<file path="config.mk">
export PLATFORM = asap7
export DESIGN_NAME = nn_param_streamer
export DESIGN_NICKNAME = d
export VERILOG_FILES = /design/src/rtl/nn_param_streamer.sv
export SDC_FILE = /design/constraint.sdc
export NUM_CORES = 1
export LEC_CHECK = 0
export BUFFER_PORTS_ARGS = -buffer_cell BUFx3_ASAP7_75t_R
export CORE_MARGIN = 1.2
export CORE_UTILIZATION = 40
export CORNER = BC
export DETAILED_ROUTE_END_ITERATION = 7
export PLACE_DENSITY = 0.7
export REMOVE_ABC_BUFFERS = 1
export SLEW_MARGIN = 20
export SYNTH_ARGS = -nofsm -noshare
export SYNTH_HDL_FRONTEND = slang
export SYNTH_SLANG_ARGS = --single-unit
</file>
<file path="constraint.sdc">
# times in ps, capacitances in fF
create_clock -name clk -period 180 [get_ports clk]
set_input_delay 18 -clock clk [delete_from_list [all_inputs] [get_ports clk]]
set_output_delay 18 -clock clk [all_outputs]
set_load 1 [all_outputs]
</file>
<file path="src/rtl/nn_param_streamer.sv">
// Byte-serial transmitter for the neuron network load interface: a word goes out MSB first with a one-hot FIFO clock-enable.
// Optional checksum cycle after each word is enabled by defining NN_STREAM_CHECKSUM_EN.
//
// state | meaning
// ------+-----------------------------------------------------------
// IDLE  | no word in flight, s_ready high
// SEND  | presenting byte idx_q of the current word
// CHK   | presenting XOR of the word's bytes (NN_STREAM_CHECKSUM_EN only)
module nn_param_streamer #(
  parameter int WORD_BITS = 32,
  parameter int N_TARGETS = 6
) (
  input  logic                 clk,
  input  logic                 rst_n,
  input  logic                 s_valid,
  output logic                 s_ready,
  input  logic [WORD_BITS-1:0] s_data,
  input  logic [2:0]           s_target,
  input  logic                 pause,
  output logic [7:0]           byte_out,
  output logic [N_TARGETS-1:0] byte_ce,
  output logic                 byte_last,
  output logic                 err_target,
  output logic                 busy
`ifdef NN_STREAM_CHECKSUM_EN
  ,
  output logic                 chk_valid
`endif
);

  localparam int NBYTES = WORD_BITS / 8;
  localparam int IDX_W = (NBYTES > 1) ? $clog2(NBYTES) : 1;
  localparam logic [IDX_W-1:0] IDX_LAST = IDX_W'(NBYTES - 1);
  localparam logic [IDX_W-1:0] IDX_ONE = IDX_W'(1);

`ifdef NN_STREAM_CHECKSUM_EN
  typedef enum logic [1:0] {IDLE, SEND, CHK} state_t;
`else
  typedef enum logic [0:0] {IDLE, SEND} state_t;
`endif

  state_t                 state_q, state_d;
  logic [IDX_W-1:0]       idx_q, idx_d;
  logic [WORD_BITS-1:0]   shift_q, shift_d;
  logic [N_TARGETS-1:0]   mask_q, mask_d;
  logic [N_TARGETS-1:0]   tgt_onehot;
  logic [N_TARGETS-1:0]   ce_d;
  logic [7:0]             out_d;
  logic                   last_d;
  logic                   err_d;
  logic                   accept;
`ifdef NN_STREAM_CHECKSUM_EN
  logic [7:0]             xor_q, xor_d;
`endif

  // An out-of-range target decodes to all zeros, which doubles as the error flag.
  always_comb begin
    tgt_onehot = '0;
    for (int i = 0; i < N_TARGETS; i++) begin
      tgt_onehot[i] = (s_target == 3'(i));
    end
  end

`ifdef NN_STREAM_CHECKSUM_EN
  assign s_ready   = (state_q == IDLE) || (state_q == CHK);
  assign chk_valid = (state_q == CHK);
`else
  assign s_ready = (state_q == IDLE) ||
                   ((state_q == SEND) && (idx_q == IDX_LAST) && !pause);
`endif

  assign accept = s_valid && s_ready;
  assign busy   = (state_q != IDLE);

  always_comb begin
    state_d = state_q;
    idx_d   = idx_q;
    shift_d = shift_q;
    mask_d  = mask_q;
    out_d   = byte_out;
    ce_d    = '0;
    last_d  = 1'b0;
    err_d   = 1'b0;
`ifdef NN_STREAM_CHECKSUM_EN
    xor_d   = xor_q;
`endif
    if (accept) begin
      state_d = SEND;
      idx_d   = '0;
      out_d   = s_data[WORD_BITS-1 -: 8];
      shift_d = s_data << 8;
      mask_d  = tgt_onehot;
      ce_d    = tgt_onehot;
      last_d  = (NBYTES == 1);
      err_d   = ~|tgt_onehot;
`ifdef NN_STREAM_CHECKSUM_EN
      xor_d   = s_data[WORD_BITS-1 -: 8];
`endif
    end else begin
      case (state_q)
        SEND: begin
          if (idx_q == IDX_LAST) begin
`ifdef NN_STREAM_CHECKSUM_EN
            state_d = CHK;
            out_d   = xor_q;
`else
            state_d = IDLE;
`endif
          end else if (!pause) begin
            // A paused edge leaves idx/byte_out alone; the held byte was already consumed.
            idx_d   = idx_q + IDX_ONE;
            out_d   = shift_q[WORD_BITS-1 -: 8];
            shift_d = shift_q << 8;
            ce_d    = mask_q;
            last_d  = ((idx_q + IDX_ONE) == IDX_LAST);
`ifdef NN_STREAM_CHECKSUM_EN
            xor_d   = xor_q ^ shift_q[WORD_BITS-1 -: 8];
`endif
          end
        end
`ifdef NN_STREAM_CHECKSUM_EN
        CHK: state_d = IDLE;
`endif
        default: ;
      endcase
    end
  end

  always_ff @(posedge clk or negedge rst_n) begin
    if (!rst_n) begin
      state_q    <= IDLE;
      idx_q      <= '0;
      shift_q    <= '0;
      mask_q     <= '0;
      byte_out   <= '0;
      byte_ce    <= '0;
      byte_last  <= 1'b0;
      err_target <= 1'b0;
`ifdef NN_STREAM_CHECKSUM_EN
      xor_q      <= '0;
`endif
    end else begin
      state_q    <= state_d;
      idx_q      <= idx_d;
      shift_q    <= shift_d;
      mask_q     <= mask_d;
      byte_out   <= out_d;
      byte_ce    <= ce_d;
      byte_last  <= last_d;
      err_target <= err_d;
`ifdef NN_STREAM_CHECKSUM_EN
      xor_q      <= xor_d;
`endif
    end
  end

endmodule
</file>
<file path="asap7_excerpts/config.mk">
# Some lines of asap7/config.mk
# The design's config.mk overrides what is set with ?=.
export DONT_USE_CELLS          = *x1p*_ASAP7* *xp*_ASAP7*
export DONT_USE_CELLS          += SDF* ICG*
export PLACE_DENSITY ?= 0.60
export MIN_ROUTING_LAYER       ?= M2
export MIN_CLK_ROUTING_LAYER   ?= M4
export MAX_ROUTING_LAYER       ?= M7
</file>
<file path="asap7_excerpts/tech.lef">
# Some lines of asap7/lef/asap7_tech_1x_201209.lef
LAYER M2
  TYPE ROUTING ;
  DIRECTION HORIZONTAL ;
  WIDTH 0.018 ;
  PITCH 0.045 0.036 ;
END M2
LAYER M3
  TYPE ROUTING ;
  DIRECTION VERTICAL ;
  PITCH 0.036 ;
  WIDTH 0.018 ;
END M3
LAYER M4
  TYPE ROUTING ;
  DIRECTION HORIZONTAL ;
  PITCH 0.048 ;
  WIDTH 0.024 ;
END M4
LAYER M5
  TYPE ROUTING ;
  DIRECTION VERTICAL ;
  PITCH 0.048 ;
  WIDTH 0.024 ;
END M5
LAYER M6
  TYPE ROUTING ;
  DIRECTION HORIZONTAL ;
  PITCH 0.064 ;
  WIDTH 0.032 ;
END M6
LAYER M7
  TYPE ROUTING ;
  DIRECTION VERTICAL ;
  PITCH 0.064 ;
  WIDTH 0.032 ;
  TYPE ROUTING ;
  DIRECTION VERTICAL ;
END M7
# Some lines of asap7/lef/asap7sc7p5t_28_R_1x_220121a.lef
SITE asap7sc7p5t
  CLASS CORE ;
  SIZE 0.054 BY 0.270 ;
END asap7sc7p5t
</file>
<file path="asap7_excerpts/setRC.tcl">
# Some lines of asap7/setRC.tcl
# kohm/um and fF/um, for estimates until the routed wires are extracted.
set_layer_rc -layer M2 -resistance 4.62311E-02 -capacitance 1.84542E-01
set_layer_rc -layer M3 -resistance 3.63251E-02 -capacitance 1.53955E-01
set_layer_rc -layer M4 -resistance 2.03083E-02 -capacitance 1.89434E-01
set_layer_rc -layer M5 -resistance 1.93005E-02 -capacitance 1.71593E-01
set_layer_rc -layer M6 -resistance 1.18619E-02 -capacitance 1.76146E-01
set_layer_rc -layer M7 -resistance 1.25311E-02 -capacitance 1.47030E-01
set_wire_rc -signal -resistance 3.23151E-02 -capacitance 1.73323E-01
set_wire_rc -clock -resistance 5.13971E-02 -capacitance 1.44549E-01
</file>
<file path="asap7_excerpts/cells.lib">
/* Excerpt of the cell library that the flow read, with its values unchanged. It holds, for a
   selection of cell families, the type with the most instances after synthesis of the first run.
   Some cells of the worst setup path after synthesis of the first run are included. Some of that
   path's arcs have their delay table, in full. Where several tables fit an arc's edges, the slowest
   sets its delay; tables that set no delay on this path are left out. All files have the units and
   conditions of the first. Other cells, attributes and tables are omitted. */
/* asap7/lib/NLDM/asap7sc7p5t_AO_RVT_FF_nldm_211120.lib.gz */
library (asap7sc7p5t_AO_RVT_FF_nldm_211120) {
  delay_model : table_lookup;
  capacitive_load_unit (1,ff);
  leakage_power_unit : "1pW";
  time_unit : "1ps";
  voltage_unit : "1V";
  nom_temperature : 0;
  nom_voltage : 0.77;
  operating_conditions (PVT_0P77V_0C) {
    process : 1;
    temperature : 0;
    voltage : 0.77;
  }
  lu_table_template (delay_template_7x7_x1) {
    variable_1 : input_net_transition;
    variable_2 : total_output_net_capacitance;
  }
  cell (AO21x1_ASAP7_75t_R) {
    area : 0.08748;
    leakage_power () {
      value : 82.0151;
    }
    pin (Y) {
      direction : output;
      function : "(A1 * A2) + (B)";
    }
    pin (A1) {
      direction : input;
      capacitance : 0.620008;
    }
    pin (A2) {
      direction : input;
      capacitance : 0.634173;
    }
    pin (B) {
      direction : input;
      capacitance : 0.634463;
    }
  }
  cell (AO32x2_ASAP7_75t_R) {
    area : 0.13122;
    pin (Y) {
      direction : output;
      function : "(A1 * A2 * A3) + (B1 * B2)";
      timing () {
        related_pin : "B1";
        timing_sense : positive_unate;
        timing_type : combinational;
        when : "(A1 * A2 * !A3 * B2)";
        cell_rise (delay_template_7x7_x1) {
          index_1 ("5, 10, 20, 40, 80, 160, 320");
          index_2 ("1.44, 2.88, 5.76, 11.52, 23.04, 46.08, 92.16");
          values ( \
            "20.9609, 24.0668, 29.1333, 37.7408, 53.4885, 84.0006, 144.688", \
            "22.4405, 25.5606, 30.5724, 39.2864, 54.9541, 85.5202, 146.243", \
            "25.3464, 28.4376, 33.4839, 42.0992, 57.8535, 88.376, 149.074", \
            "30.4069, 33.5523, 38.6468, 47.3031, 63.0406, 93.5743, 154.261", \
            "37.3266, 40.5936, 45.8214, 54.5964, 70.5234, 101.091, 161.728", \
            "46.2582, 49.7705, 55.274, 64.2043, 80.173, 110.89, 171.794", \
            "57.2332, 61.213, 67.2221, 76.6478, 92.905, 123.48, 184.184" \
          );
        }
      }
    }
    pin (A1) {
      direction : input;
      capacitance : 0.561922;
    }
    pin (A2) {
      direction : input;
      capacitance : 0.469544;
    }
    pin (A3) {
      direction : input;
      capacitance : 0.517215;
    }
    pin (B1) {
      direction : input;
      capacitance : 0.487359;
    }
    pin (B2) {
      direction : input;
      capacitance : 0.443631;
    }
  }
}
/* asap7/lib/NLDM/asap7sc7p5t_INVBUF_RVT_FF_nldm_220122.lib.gz */
library (asap7sc7p5t_INVBUF_RVT_FF_nldm_211120) {
  cell (INVx1_ASAP7_75t_R) {
    area : 0.04374;
    leakage_power () {
      value : 32.6162;
    }
    pin (Y) {
      direction : output;
      function : "!A";
    }
    pin (A) {
      direction : input;
      capacitance : 0.683716;
    }
  }
}
/* asap7/lib/NLDM/asap7sc7p5t_OA_RVT_FF_nldm_211120.lib.gz */
library (asap7sc7p5t_OA_RVT_FF_nldm_211120) {
  lu_table_template (delay_template_7x7_x1) {
    variable_1 : input_net_transition;
    variable_2 : total_output_net_capacitance;
  }
  cell (OA211x2_ASAP7_75t_R) {
    area : 0.11664;
    leakage_power () {
      value : 109.87;
    }
    pin (Y) {
      direction : output;
      function : "(A1 * B * C) + (A2 * B * C)";
    }
    pin (A1) {
      direction : input;
      capacitance : 0.541166;
    }
    pin (A2) {
      direction : input;
      capacitance : 0.570419;
    }
    pin (B) {
      direction : input;
      capacitance : 0.437017;
    }
    pin (C) {
      direction : input;
      capacitance : 0.447261;
    }
  }
  cell (OAI21x1_ASAP7_75t_R) {
    area : 0.11664;
    pin (Y) {
      direction : output;
      function : "(!A1 * !A2) + (!B)";
      timing () {
        related_pin : "A2";
        timing_sense : negative_unate;
        timing_type : combinational;
        cell_rise (delay_template_7x7_x1) {
          index_1 ("5, 10, 20, 40, 80, 160, 320");
          index_2 ("0.72, 1.44, 2.88, 5.76, 11.52, 23.04, 46.08");
          values ( \
            "7.62249, 9.5004, 13.1941, 20.5259, 35.1274, 64.3086, 122.646", \
            "8.79694, 10.7015, 14.4116, 21.754, 36.3768, 65.5727, 123.861", \
            "10.6223, 12.7978, 16.8088, 24.1873, 38.8103, 68.0325, 126.366", \
            "13.2696, 15.9262, 20.5735, 28.794, 43.4584, 72.717, 131.206", \
            "17.2274, 20.5181, 26.2519, 36.0986, 52.9224, 82.4706, 140.835", \
            "23.354, 27.4966, 34.5892, 46.7621, 66.4664, 100.974, 160.968", \
            "32.9131, 38.2257, 47.4283, 62.7154, 87.3468, 128.026, 197.173" \
          );
        }
      }
    }
    pin (A1) {
      direction : input;
      capacitance : 1.23921;
    }
    pin (A2) {
      direction : input;
      capacitance : 1.07892;
    }
    pin (B) {
      direction : input;
      capacitance : 1.37889;
    }
  }
}
/* asap7/lib/NLDM/asap7sc7p5t_SIMPLE_RVT_FF_nldm_211120.lib.gz */
library (asap7sc7p5t_SIMPLE_RVT_FF_nldm_250407) {
  lu_table_template (delay_template_7x7) {
    variable_1 : input_net_transition;
    variable_2 : total_output_net_capacitance;
  }
  cell (NOR3x2_ASAP7_75t_R) {
    area : 0.2916;
    pin (Y) {
      direction : output;
      function : "(!A * !B * !C)";
      timing () {
        related_pin : "C";
        timing_sense : negative_unate;
        timing_type : combinational;
        cell_fall (delay_template_7x7) {
          index_1 ("5, 10, 20, 40, 80, 160, 320");
          index_2 ("1.44, 2.88, 5.76, 11.52, 23.04, 46.08, 92.16");
          values ( \
            "9.5658, 11.486, 15.128, 22.1304, 35.822, 62.924, 117.016", \
            "11.0577, 12.9944, 16.6526, 23.6663, 37.3771, 64.5186, 118.567", \
            "14.0305, 16.0939, 19.7973, 26.8468, 40.5748, 67.7164, 121.797", \
            "18.3537, 20.9608, 25.5269, 33.2368, 47.0577, 74.1546, 128.262", \
            "24.3578, 27.6612, 33.521, 43.4611, 59.6897, 87.2028, 141.247", \
            "32.8107, 37.0689, 44.5721, 57.4603, 78.4954, 112.044, 167.407", \
            "45.5188, 50.8905, 60.3829, 76.9221, 104.347, 147.966, 216.319" \
          );
        }
      }
    }
    pin (A) {
      direction : input;
      capacitance : 2.90047;
    }
    pin (B) {
      direction : input;
      capacitance : 2.83544;
    }
    pin (C) {
      direction : input;
      capacitance : 2.63188;
    }
  }
  cell (OR3x1_ASAP7_75t_R) {
    area : 0.08748;
    cell_leakage_power : 72.8067;
    leakage_power () {
      value : 72.8067;
    }
    pin (Y) {
      direction : output;
      function : "(A) + (B) + (C)";
    }
    pin (A) {
      direction : input;
      capacitance : 0.653695;
    }
    pin (B) {
      direction : input;
      capacitance : 0.613187;
    }
    pin (C) {
      direction : input;
      capacitance : 0.646268;
    }
  }
}
/* asap7/lib/NLDM/asap7sc7p5t_SEQ_RVT_FF_nldm_220123.lib */
library (asap7sc7p5t_SEQ_RVT_FF_nldm_220123) {
  cell (DFFASRHQNx1_ASAP7_75t_R) {
    area : 0.37908;
    leakage_power () {
      value : 190.671;
    }
    pin (QN) {
      direction : output;
      function : "IQN";
    }
    pin (CLK) {
      direction : input;
      capacitance : 0.503152;
    }
    pin (D) {
      direction : input;
      capacitance : 0.623429;
    }
    pin (RESETN) {
      direction : input;
      capacitance : 0.802909;
    }
    pin (SETN) {
      direction : input;
      capacitance : 1.16446;
    }
    ff (IQN,IQNN) {
      clear : "!SETN";
      clocked_on : "CLK";
      next_state : "!D";
      preset : "!RESETN";
    }
  }
}
</file>
# --- After elaboration in Yosys (flattened, before gate mapping) ---
# Cells that the tools add are included.
# W data, S select, Z words.
classes:
  n_addsub: 1
  eq_ne: 9
  muxes: 24
  bitwise_logic: 1
  reduce_logical: 10
ops:
  columns: ["op", "n"]
  rows:
  - ["$mux W32", 4]
  - ["$mux W8", 4]
  - ["$mux W6", 4]
  - ["$mux W1", 8]
  - ["$mux W2", 4]
  - ["$eq A3 B2 Y1 const B", 2]
  - ["$eq A3 B3 Y1 const B", 2]
  - ["$reduce_or A6 Y1", 1]
  - ["$eq A2 B2 Y1 const B", 2]
  - ["$eq A3 B1 Y1 const B", 1]
  - ["$logic_and A1 B1 Y1", 3]
  - ["$logic_not A3 Y1", 1]
  - ["$reduce_and A3 Y1", 1]
  - ["$add A2 B1 Y2 const B", 1]
  - ["$logic_not A1 Y1", 2]
  - ["$ne A2 B1 Y1 const B", 1]
  - ["$ne A2 B2 Y1 const B", 1]
  - ["$reduce_bool A2 Y1", 1]
  - ["$logic_or A1 B1 Y1", 1]
  - ["$not A1 Y1", 1]
word_totals:
  regBits: 57

# --- Depth between registers and ports, before layout ---
# Gate-level depths: netlist of the first run.
logic_depth:
  ltp_word: 7
  mapped_depth: 5
  ltp_nobuf: 3

# --- Least setup slack after synthesis of the first run ---
# No wires, ideal clock.
synth_path:
  kind: "reg2reg"
  startpoint: "register idx_q[0]"
  endpoint: "register mask_q[0]"
  setup_time_ps: 14.8
  arrival_ps: 137.3
  path_slack_ps: 27.8
  path_stages_with_launch: 6
  path_buffers: 2
  path_cell_list: "DFFASRHQNx1 > BUFx6f > NOR3x2 > OAI21x1 > BUFx6f > AO32x2"
synth_via:
  elab_chain_len: 5
synth_rtl:
  columns: ["element", "line_no", "rtl"]
  rows:
  - ["start, declared", "43", "logic [IDX_W-1:0] idx_q, idx_d;"]
  - ["start signal, assigned", "144", "idx_q <= idx_d;"]
  - ["$eq A2 B2 Y1", "69", "((state_q == SEND) && (idx_q == IDX_LAST) && !pause);"]
  - ["$logic_and A1 B1 Y1 (2 in series)", "69", null]
  - ["$logic_or A1 B1 Y1", "68", "assign s_ready = (state_q == IDLE) ||"]
  - ["$logic_and A1 B1 Y1", "72", "assign accept = s_valid && s_ready;"]
  - ["end signal, assigned", "146", "mask_q <= mask_d;"]
  - ["end, declared", "45", "logic [N_TARGETS-1:0] mask_q, mask_d;"]
# No other way between the ends.
# A chain may end at the register's enable or synchronous reset.

# --- Final worst setup path of the first run ---
layout_path:
  startpoint: "register idx_q[1]"
  endpoint: "output port s_ready"
layout_via:
  elab_chain_len: 4
layout_rtl:
  columns: ["element", "line_no", "rtl"]
  rows:
  - ["$eq A2 B2 Y1", "69", null]
  - ["$logic_and A1 B1 Y1 (2 in series)", "69", null]
  - ["$logic_or A1 B1 Y1", "68", null]
  - ["end, declared", "16", "output logic s_ready,"]
# No other way between the ends.

# --- Cells and area after synthesis of the first run, for the excerpt's cell types ---
synth_cell_usage:
  columns: ["cell", "n", "area_um2"]
  rows:
  - ["INVx1", 52, 2.274]
  - ["DFFASRHQNx1", 49, 18.575]
  - ["OA211x2", 34, 3.966]
  - ["AO21x1", 32, 2.799]
  - ["OR3x1", 25, 2.187]
  - ["AO32x2", 6, 0.787]
  - ["OAI21x1", 3, 0.350]
  - ["NOR3x2", 1, 0.292]
  - ["other types (14)", 80, 11.008]
  - ["total", 282, 42.238]

# --- Cell delays on the worst setup path before layout of the first run ---
# No wires, ideal clock.
synth_launch:
  kind: "reg2reg"
  launch_clk_at_ps: 0.0
synth_arcs:
  columns: ["cell", "pins", "edge_in_out", "input_transition_ps", "load_fF", "arc_delay_ps", "out_arrival_ps"]
  rows:
  - ["DFFASRHQNx1", "CLK to QN", "rise to rise", 0.0, 1.33, 38.4, 38.4]
  - ["BUFx6f", "A to Y", "rise to rise", 17.7, 7.79, 17.4, 55.9]
  - ["NOR3x2", "C to Y", "rise to fall", 11.4, 5.78, 17.1, 73.0]
  - ["OAI21x1", "A2 to Y", "fall to rise", 23.6, 5.33, 23.9, 96.9]
  - ["BUFx6f", "A to Y", "rise to rise", 37.6, 5.40, 19.9, 116.8]
  - ["AO32x2", "B1 to Y", "rise to rise", 9.7, 0.62, 20.6, 137.3]
synth_capture:
  arrival_ps: 137.3
  required_time_ps: 165.2
  path_slack_ps: 27.8

==> results.md, run 1 <==
- Clock power share: between 10% and 20%
- Final setup violation count: 0
- Post-synthesis instance total: about 280
- Hold_ws: approximately 2.5 ps
- Fin area: ~54 um2
- Endpoints failing hold: 0
- Slew HR: 65.5%
- Hold Crit Endpoint: byte_out[2]$_DFFE_PN0P_
- Largest net degree at the start of global routing: 45
- Fraction of registers with async set/reset: 100%
- Fin crit share: between 90 and 100%
- Worst flop-to-flop path endpoint: shift_q[15]$_DFFE_PN0P_
- Area after DPL: slightly above 50 um2
- M2 wire length: approximately 320 um
- GRT overflow: 0
- Design internal power: between 0.001 and 0.0015 W
- Syn. warnings: 1
- Clk Latency, worst-skew pair: 43 ps
- Cell taking the most area after synthesis: DFFASRHQNx1
- Worst Setup Slack, final: roughly 0.46 ps
- Detail Route Antenna Nets: 0
- Unique masters post-synth: 22
- Chip height: ~13 um
- CTS max path bufs: 2
- Global-route wire length before repair: approximately 1400 um
- Number of CTS-inserted buffers: 5
- Starting Density: 41.4%
- Die X: between 10 and 15 um
- Final core utilization: 52.8%
- Combinational Power Share: roughly 58%
- Leakage Power: approximately 26 nW
- Share of layout cells above drive strength 1: roughly 46%
- Type of origin of the critical path: flop
- Crit Path Category: reg -> out
- M4 wire len: 79 um
- Placed wire-length estimate: about 580 um
- Port Buffers: between 50 and 60
- Synthesized cell area: approximately 42 um2
- Std-Cell Rows: 37
- Worst hold path stage count: 3
- Dominant cells by area after synthesis: DFFASRHQNx1 44%, AO31x2 13%, OA211x2 9.4%
- Sequential Power Share: approximately 32%
- Worst clock skew: 5.25 ps
- Detailed-route wire length per cell: approximately 1.8 um
- Sum Neg Setup Slack: 0 ps
- Worst Tran Pin Value: between 100 and 150 ps
- Post-synthesis sequential area ratio: 44.0%
- DRC viols: 0
- Core outline area: 102 um2
- First-pass detailed-route iteration total: 4
- Fin. max-slew vios: 0
- Setup crit end kind: output pin
- Max-Cap Viols: 0
- DIE AREA: about 160 um2
- H-tree levels: 2
- Gpl congestion: roughly 0.52
- Sw Ratio: ~36%
- Crit-path max FO: 3
- Clock Pin Slew Worst Setup and Hold Paths: approximately 35 ps
- Mapped Avg Cell Area: 0.150 um2
- Critical Path AT: 162 ps
- Initial DRC Count: 94
- Post-synth top area share: 44.0%
- Min-delay worst type: in -> reg
- Area Growth Syn to Fin: 27.4%
- # IOs: 57
- CTS tree: done
- Global Route Usage Sum: under 10%
- Ant. Diodes: 0
- Fmax achieved: about 5.6 GHz
- Pwr per Cell Area: 40900 nW/um2
- WP data required: 162 ps
- Min Tclk post-route: around 180 ps
- Reg2reg setup slack: ~2.6 ps
- #FFs+latches synth: between 40 and 50
- Place WS: between 10 and 15 ps
- Final WL: about 860 um
- RR Startpoint: idx_q[1]$_DFFE_PN0P_
- M3 WL post-DR: ~420 um
- Clk root buf: BUFx2
- Status: complete, no violations
- Worst r2r path cells: 6
- Post-synth top flop: DFFASRHQNx1
- Vias per inst: 6.40
- Via count: between 3000 and 4000
- Sw Pwr: roughly 0.00079 W
- Vias in the first global route: approximately 2800
- CTS sink cnt: between 40 and 50
- Worst vdd ir: roughly 13 mV
- RSZ-0062 raised after global routing: true
- Final #Nets: between 400 and 500
- Hold Path Origin: s_data[26]
==> power groups by stage <==
stage	Sequential (W)	Clock (W)	Combinational, W
6_report	0.000704	0.000221	0.00128
5_1_grt	0.000712	0.000232	0.00133
4_1_cts	0.000705	0.000221	0.00125
3_5_place_dp	0.000723	0	0.00120
3_3_place_gp	0.000720	0	0.00119
2_1_floorplan	0.000759	0	0.000881
==> cells in the final DEF, fill, tap and decap left out, types with 2 or more instances in the layout <==
| cell type | instances |
|---|---|
| AO32x1 | 6 |
| NOR2x1 | 2 |
| AND2x2 | 3 |
| AO32x2 | 6 |
| INVx1 | 52 |
| BUFx4f | 3 |
| AO31x2 | 24 |
| AO21x1 | 32 |
| OAI21x1 | 3 |
| OR2x2 | 2 |
| INVx3 | 2 |
| BUFx3 | 71 |
| OA211x2 | 34 |
| BUFx6f | 4 |
| OA21x2 | 9 |
| BUFx2 | 26 |
| TIEHIx1 | 49 |
| OR3x1 | 25 |
| DFFASRHQNx1 | 49 |
==> layer usage <==
| metal | share of wire, % | vias to the layer above | GRT usage, % |
|---|---|---|---|
| M7 | 0 | - | 0 |
| M6 | 0 | 0 | 0 |
| M5 | 5.0 | 0 | 2.82 |
| M4 | 9.2 | 36 | 1.98 |
| M3 | 49 | 189 | 12.4 |
| M2 | 37 | 1682 | 14.4 |
| M1 | - | 1193 | - |
==> registers in the layout (all words and copies together) (netlist names) <==
name and cells:
mask_q 6, byte_ce 6, byte_out 8, shift_q 24, busy 1, err_target 1, idx_q 2, byte_last 1
==> cells in the mapped netlist, types with 3 or more instances <==
cell	number
INVx1	52
DFFASRHQNx1	49
OA211x2	34
AO21x1	32
OR3x1	25
AO31x2	24
BUFx2	17
OA21x2	9
AO32x1	6
AO32x2	6
BUFx3	5
BUFx6f	5
AND2x2	3
OAI21x1	3
OR2x2	3
==> worst max path at each step <==
stage | start | end | slack, ps | cells past startpoint
6_report | idx_q[1]$_DFFE_PN0P_ | s_ready | 0.5 | 4
5_1_grt | idx_q[0]$_DFFE_PN0P_ | s_ready | -5 | 4
4_1_cts | idx_q[1]$_DFFE_PN0P_ | shift_q[10]$_DFFE_PN0P_ | 0.7 | 6
3_5_place_dp | idx_q[0]$_DFFE_PN0P_ | shift_q[26]$_DFFE_PN0P_ | 13 | 5
3_3_place_gp | idx_q[0]$_DFFE_PN0P_ | shift_q[23]$_DFFE_PN0P_ | 15 | 5
2_1_floorplan | busy$_DFF_PN0_ | mask_q[0]$_DFFE_PN0P_ | -137 | 2
==> kinds of logic after synthesis <==
| group | count (synthesis) | synth area share, % |
|---|---|---|
| AOI/OAI and AO/OA | 115 | 36.1 |
| buffers and inverters | 81 | 11.6 |
| DFF | 49 | 44.0 |
| and+or+nand+nor | 35 | 7.77 |
| xor gates and xnor gates | 1 | 0.380 |
| other | 1 | 0.104 |
==> timing repair <==
item                       4_1_cts  5_1_grt
cloned                           1        1
hold endpoints to repair        60       14
pin swaps                        1        2
hold buffers                     8       12
setup endpoints to repair        1       23
resized for setup                2        7
setup buffers                    6        0
==> critical path, stage by stage, from the launching register on <==
cell         delay (ps)
DFFASRHQNx1          56
NOR3x2               18
BUFx6f               16
OR2x2                15
BUFx3                12
==> layout make-up <==
type                    instances  area (um2)
clock buffers                   6       0.598
clock inverters                 2       0.146
fillers                       533        48.1
inverters                      52        2.27
multi-input cells             151        18.8
flip-flops and latches         49        18.6
well taps                      74        2.16
tie cells                      49        2.14
repair buffers                101        9.14
==> metrics by stage <==
| step | power [W] | std cells |
|---|---|---|
| 6_report | 0.00220 | 484 |
| 3_3_place_gp | 0.00191 | 448 |
| 5_1_grt | 0.00227 | 484 |
| 2_1_floorplan | 0.00164 | 301 |
| 3_5_place_dp | 0.00192 | 448 |
| 4_1_cts | 0.00217 | 471 |
Power figures use the tool's default switching activity.
==> run 2, diff against run 1 <==
CORE_UTILIZATION = 57   (was 40)
PLACE_DENSITY = 0.9   (was 0.7)
==> run 2 against run 1 <==
Sequential power is essentially flat. Combinational power barely moved. Register-to-register slack worse by 2 ps. Critical path type is now reg -> reg. Cell area fell by 2.5%.
==> results.md, run 2 (same netlist as run 1, synthesis figures left out) <==
- Status: complete, no violations
- Global-route wire length before repair: 1350 um
- DIE AREA: 121 um2
- Critical Path AT: 208 ps
- WP data required: between 200 and 250 ps
- Max-Cap Viols: 0
- Most frequent cells in the layout: 70 x BUFx3, 52 x INVx1, 49 x DFFASRHQNx1, 49 x TIEHIx1, 34 x OA211x2
- Worst Setup Slack, final: 0.229 ps
- Design internal power: about 0.0014 W
- Port Buffers: 56
- Min Tclk post-route: ~180 ps
- Max FFs per register: 24
- Global Route Usage Sum: 8.27%
- Commonest non-fill, non-tap cell in the layout: BUFx3
- Crit Path Category: reg -> reg
- Type of origin of the critical path: flop
- Clock power share: a little under an eighth
- Via count: around 3100
- Area Growth Syn to Fin: 24.3%
- Worst vdd ir: 11.9 mV
- Crit-path max FO: 19
- Gpl congestion: 0.600
- Largest net degree at the start of global routing: 50
- CTS sink cnt: between 40 and 50
- Detailed-route wire length per cell: around 1.8 um
- Clk root buf: BUFx2
- Initial DRC Count: 105
- M3 WL post-DR: roughly 430 um
- Largest reg by FF count: shift_q
- GRT overflow: 0
- CTS max path bufs: 2
- Number of CTS-inserted buffers: 5
- Most used cell, CP: BUFx3
- M4 wire len: slightly below 90 um
- Setup crit end kind: flop
- Core outline area: between 70 and 80 um2
- Final WL: just over 800 um
- Combinational Power Share: 56.8%
- CTS tree: done
- Placed wire-length estimate: 564 um
- Filler instances: 354
- Fmax achieved: between 5 and 6 GHz
- Sw Ratio: between 30% and 40%
- Vias in the first global route: 2965
- Fin. max-slew vios: 0
- Clk Latency, worst-skew pair: about 41 ps
- Sw Pwr: between 0.0007 and 0.0008 W
- Share of layout cells above drive strength 1: between 40 and 50%
- Die X: between 10 and 15 um
- Largest regs: shift_q (24), byte_out (8)
- RSZ-0062 raised after global routing: true
- Min-delay worst type: in -> reg
- Detail Route Antenna Nets: 0
- Total power: ~0.0022 W
- First-pass detailed-route iteration total: 4
- # IOs: 57
- Final core utilization: ~73%
- Ant. Diodes: 0
- Vias per inst: roughly 6.8
- Starting Density: between 50% and 60%
- Chip height: between 10 and 15 um
- Leakage Power: around 26 nW
- CP cell instances: NOR3x2, BUFx3, OAI21x1, BUFx3, AO31x2
- Worst Tran Pin Value: 135 ps
- M2 wire length: around 280 um
- DRC viols: 0
- CP max stage delay: roughly 55 ps
- Std-Cell Rows: 31
- Pwr per Cell Area: between 40000 and 50000 nW/um2
- Slew HR: between 50 and 60%
- Final #Nets: about 430
- Place WS: between 10 and 15 ps
- Endpoints failing hold: 0
- H-tree levels: 2
- Worst clock skew: about 3.7 ps
- Crit-path slowest cell: DFFASRHQNx1
- Sequential Power Share: roughly a third
- Clock Pin Slew Worst Setup and Hold Paths: approximately 30 ps
- Final setup violation count: 0
- Hold_ws: a little under 0.09 ps
- Fin crit share: between 90% and 100%
## run 2: timing repair
action | in CTS | in global routing
setup buffers | 5 | 4
endpoints found under the hold margin | 59 | 7
gates resized for setup | 2 | 10
pin swaps | 1 | 1
cloned | 0 | 1
hold buffers | 4 | 2
setup endpoints to repair | 1 | 29
## run 2: stage by stage
stage	cell area [um2]	TNS [ps]	instances
floorplan	41.7	-5421	301
global placement	50.0	0	434
detailed placement	50.0	0	434
CTS	51.7	0	451
global route	52.5	-19.3	458
finish	52.5	0	458
## run 2: layout make-up
type	count	area, um2	area share [%]
Timing Repair Buffer	87	8.03	15.3
Clock buffer	8	0.948	1.81
Tap cell	62	1.81	3.44
Sequential cell	49	18.6	35.4
Multi-Input combinational cell	151	18.7	35.6
Inverter	52	2.27	4.33
Tie cell	49	2.14	4.08
## run 2: routing by layer
metal	up-vias	track usage, %	share of wire (%)
M7	-	0	0
M6	0	0	0
M5	0	3.06	4.6
M4	33	2.24	11
M3	232	17.2	51
M2	1669	17.8	33
M1	1165	-	-
## run 2: power by group through the flow
stage	combinational, W	clock [W]	sequential (W)
after floorplan	0.000881	0	0.000759
after global placement	0.00117	0	0.000721
after detailed placement	0.00119	0	0.000725
after CTS	0.00123	0.000253	0.000705
after global routing	0.00132	0.000266	0.000715
final	0.00126	0.000254	0.000705
## run 2: worst max-delay path, delay by kind of cell (launching register included)
| family | cells | cell delay [ps] |
|---|---|---|
| DFF | 1 | 55 |
| AOI/OAI and AO/OA | 2 | 35 |
| buffers and inverters | 2 | 49 |
| and+or+nand+nor | 1 | 18 |
## run 2: path summary, 6_finish.rpt
kind	startpoint	endpoint	slack, ps	cells past startpoint
max in group asynchronous	rst_n	shift_q[9]$_DFFE_PN0P_	136	3
min in group asynchronous	rst_n	byte_last$_DFF_PN0_	0.7	3
setup / recovery	idx_q[1]$_DFFE_PN0P_	byte_out[0]$_DFFE_PN0P_	0.2	5
hold reg to reg	mask_q[3]$_DFFE_PN0P_	byte_ce[3]$_DFF_PN0_	45	2
hold / removal	s_valid	idx_q[0]$_DFFE_PN0P_	0.09	2
setup reg to reg	idx_q[1]$_DFFE_PN0P_	byte_out[0]$_DFFE_PN0P_	0.2	5
==> run 3, diff against run 2 <==
CORE_UTILIZATION = 58   (was 57)
CTS_BUF_LIST = BUFx4_ASAP7_75t_R   (was not set)
PLACE_DENSITY = 0.91   (was 0.9)
==> run 3 against run 2 <==
The run now ends with negative hold slack, negative setup slack unresolved. Sequential cell count is the same. First-iteration DRC count grew 24%. Wire length up 0.36%. Global-route usage increased by 0.41 points. Combinational power hardly changed. Clock skew shrank 1.0 ps. Worst hold slack worse by 1.5 ps. Critical path depth is the same. Sequential share of layout area is 0.22 points higher. Largest power group unchanged.
==> results.md, run 3 (same netlist as run 1, synthesis figures left out) <==
- Status: finished with violations
- Violated checks: negative hold slack, negative setup slack
- Max-Cap Viols: 0
- Leakage Power: about 25 nW
- Clock Pin Slew Worst Setup and Hold Paths: 21 ps
- Global Route Usage Sum: roughly 8.7%
- Worst Setup Slack, final: -3.15 ps
- Largest regs: shift_q (24), byte_out (8)
- Worst vdd ir: 13.4 mV
- RSZ-0062 raised after global routing: true
- Initial DRC Count: 130
- Final #Nets: between 400 and 500
- Final core utilization: between 70% and 80%
- WP data required: 211 ps
- M4 wire len: 109 um
- Hold_ws: -1.44 ps
- H-tree levels: 2
- Area after DPL: between 40 and 50 um2
- Worst Tran Pin Value: about 110 ps
- Final WL: about 830 um
- Commonest non-fill, non-tap cell in the layout: BUFx3
- Largest net degree at the start of global routing: 50
- CTS tree: done
- DRC viols: 0
- Final setup violation count: 6
- Crit-path max FO: 21
- RR Startpoint: idx_q[0]$_DFFE_PN0P_
- Crit Path Category: reg -> reg
- M3 WL post-DR: about 410 um
- Fin area: roughly 52 um2
- Pwr per Cell Area: 41400 nW/um2
- Critical Path AT: between 200 and 250 ps
- Reg2reg setup slack: -3 ps
- Worst r2r path cells: 5
- Port Buffers: 56
- Chip height: 10.9 um
- Number of CTS-inserted buffers: 5
- # IOs: 57
- Die X: 10.9 um
- Ant. Diodes: 0
- Filler instances: 330
- First-pass detailed-route iteration total: 4
- Type of origin of the critical path: flop
- Area Growth Syn to Fin: 23.5%
- Min Tclk post-route: 183 ps
- Max FFs per register: 24
- DIE AREA: around 120 um2
- Via count: ~3200
- M2 wire length: 268 um
- Clk Latency, worst-skew pair: about 43 ps
- Detailed-route wire length per cell: 1.82 um
- Share of layout cells above drive strength 1: between 40% and 50%
- Fmax achieved: between 5 and 6 GHz
- Most frequent cells in the layout: 73 x BUFx3, 52 x INVx1, 49 x DFFASRHQNx1, 49 x TIEHIx1, 34 x OA211x2
- Fin crit share: 102%
- CTS max path bufs: 2
- CTS sink cnt: between 40 and 50
- Detail Route Antenna Nets: 0
- Starting Density: just under 60%
- Vias per inst: 6.94
- GRT overflow: 0
- Min-delay worst type: in -> async
- Core outline area: between 70 and 80 um2
- Slew HR: between 60 and 70%
- Setup crit end kind: flop
- Largest reg by FF count: shift_q
- Fin. max-slew vios: 0
- Std-Cell Rows: 31
- Worst clock skew: around 2.6 ps
- Endpoints failing hold: 5
- Clk root buf: BUFx4
- Place WS: approximately 15 ps
- Worst flop-to-flop path endpoint: mask_q[2]$_DFFE_PN0P_
- Global-route wire length before repair: around 1400 um
- Vias in the first global route: around 2900
- Placed wire-length estimate: between 500 and 600 um
- Gpl congestion: ~0.6
## run 3: cell count changes in the layout (fill, tap and decap cells not counted), sizes merged
cell  previous run  this run
BUF             95        92
INV             52        55
## run 3: layer usage
metal	up-vias	part of all wire [%]	global-route usage, %
M7	-	0	0
M4	37	13	2.35
M3	267	50	17.5
M1	1165	-	-
M5	0	4.9	3.46
M2	1710	32	19.1
M6	0	0	0
## run 3: worst max-delay path by stage
stage,from,to,cells past startpoint
after floorplan,busy$_DFF_PN0_,mask_q[0]$_DFFE_PN0P_,2
after global placement,idx_q[1]$_DFFE_PN0P_,shift_q[23]$_DFFE_PN0P_,5
after detailed placement,busy$_DFF_PN0_,byte_out[3]$_DFFE_PN0P_,3
after CTS,idx_q[0]$_DFFE_PN0P_,mask_q[4]$_DFFE_PN0P_,5
after global routing,idx_q[1]$_DFFE_PN0P_,mask_q[2]$_DFFE_PN0P_,5
final,idx_q[0]$_DFFE_PN0P_,mask_q[2]$_DFFE_PN0P_,5
## run 3: what timing repair did
action	4_1_cts	5_1_grt
gates resized for setup	3	2
setup buffers	6	1
hold buffers	6	1
cloned	1	0
hold endpoints to repair	60	1
pin swaps	1	5
setup endpoints to repair	1	26
## run 3: power by group
| part | internal (W) | total [W] | switching [W] |
|---|---|---|---|
| Combinational | 0.000659 | 0.00125 | 0.000586 |
| Clock | 0.0000755 | 0.000213 | 0.000138 |
| Sequential | 0.000641 | 0.000703 | 0.0000621 |
## run 3: through the flow
stage | cells | total power [W] | TNS (ps)
4_1_cts | 456 | 0.00215 | -4.10
3_5_place_dp | 435 | 0.00191 | 0
2_1_floorplan | 301 | 0.00164 | -5421
5_1_grt | 458 | 0.00223 | -54.0
3_3_place_gp | 435 | 0.00189 | 0
6_report | 458 | 0.00216 | -6.65
## run 3: critical path, stage by stage, from the launching register on
cell and delay, ps:
DFFASRHQNx1 53, NOR3x2 20, BUFx3 17, OAI21x1 21, BUFx6f 28, AO32x2 27
## run 3: layout make-up
type                       instances  area, um2  share of cell area (%)
clock buffer                       5      0.510                   0.978
clock inverter                     3      0.219                   0.419
inverter                          52       2.27                    4.36
multi-input combinational        151       18.7                    35.9
sequential                        49       18.6                    35.6
tap                               62       1.81                    3.47
tie                               49       2.14                    4.11
timing repair buffer              87       7.93                    15.2
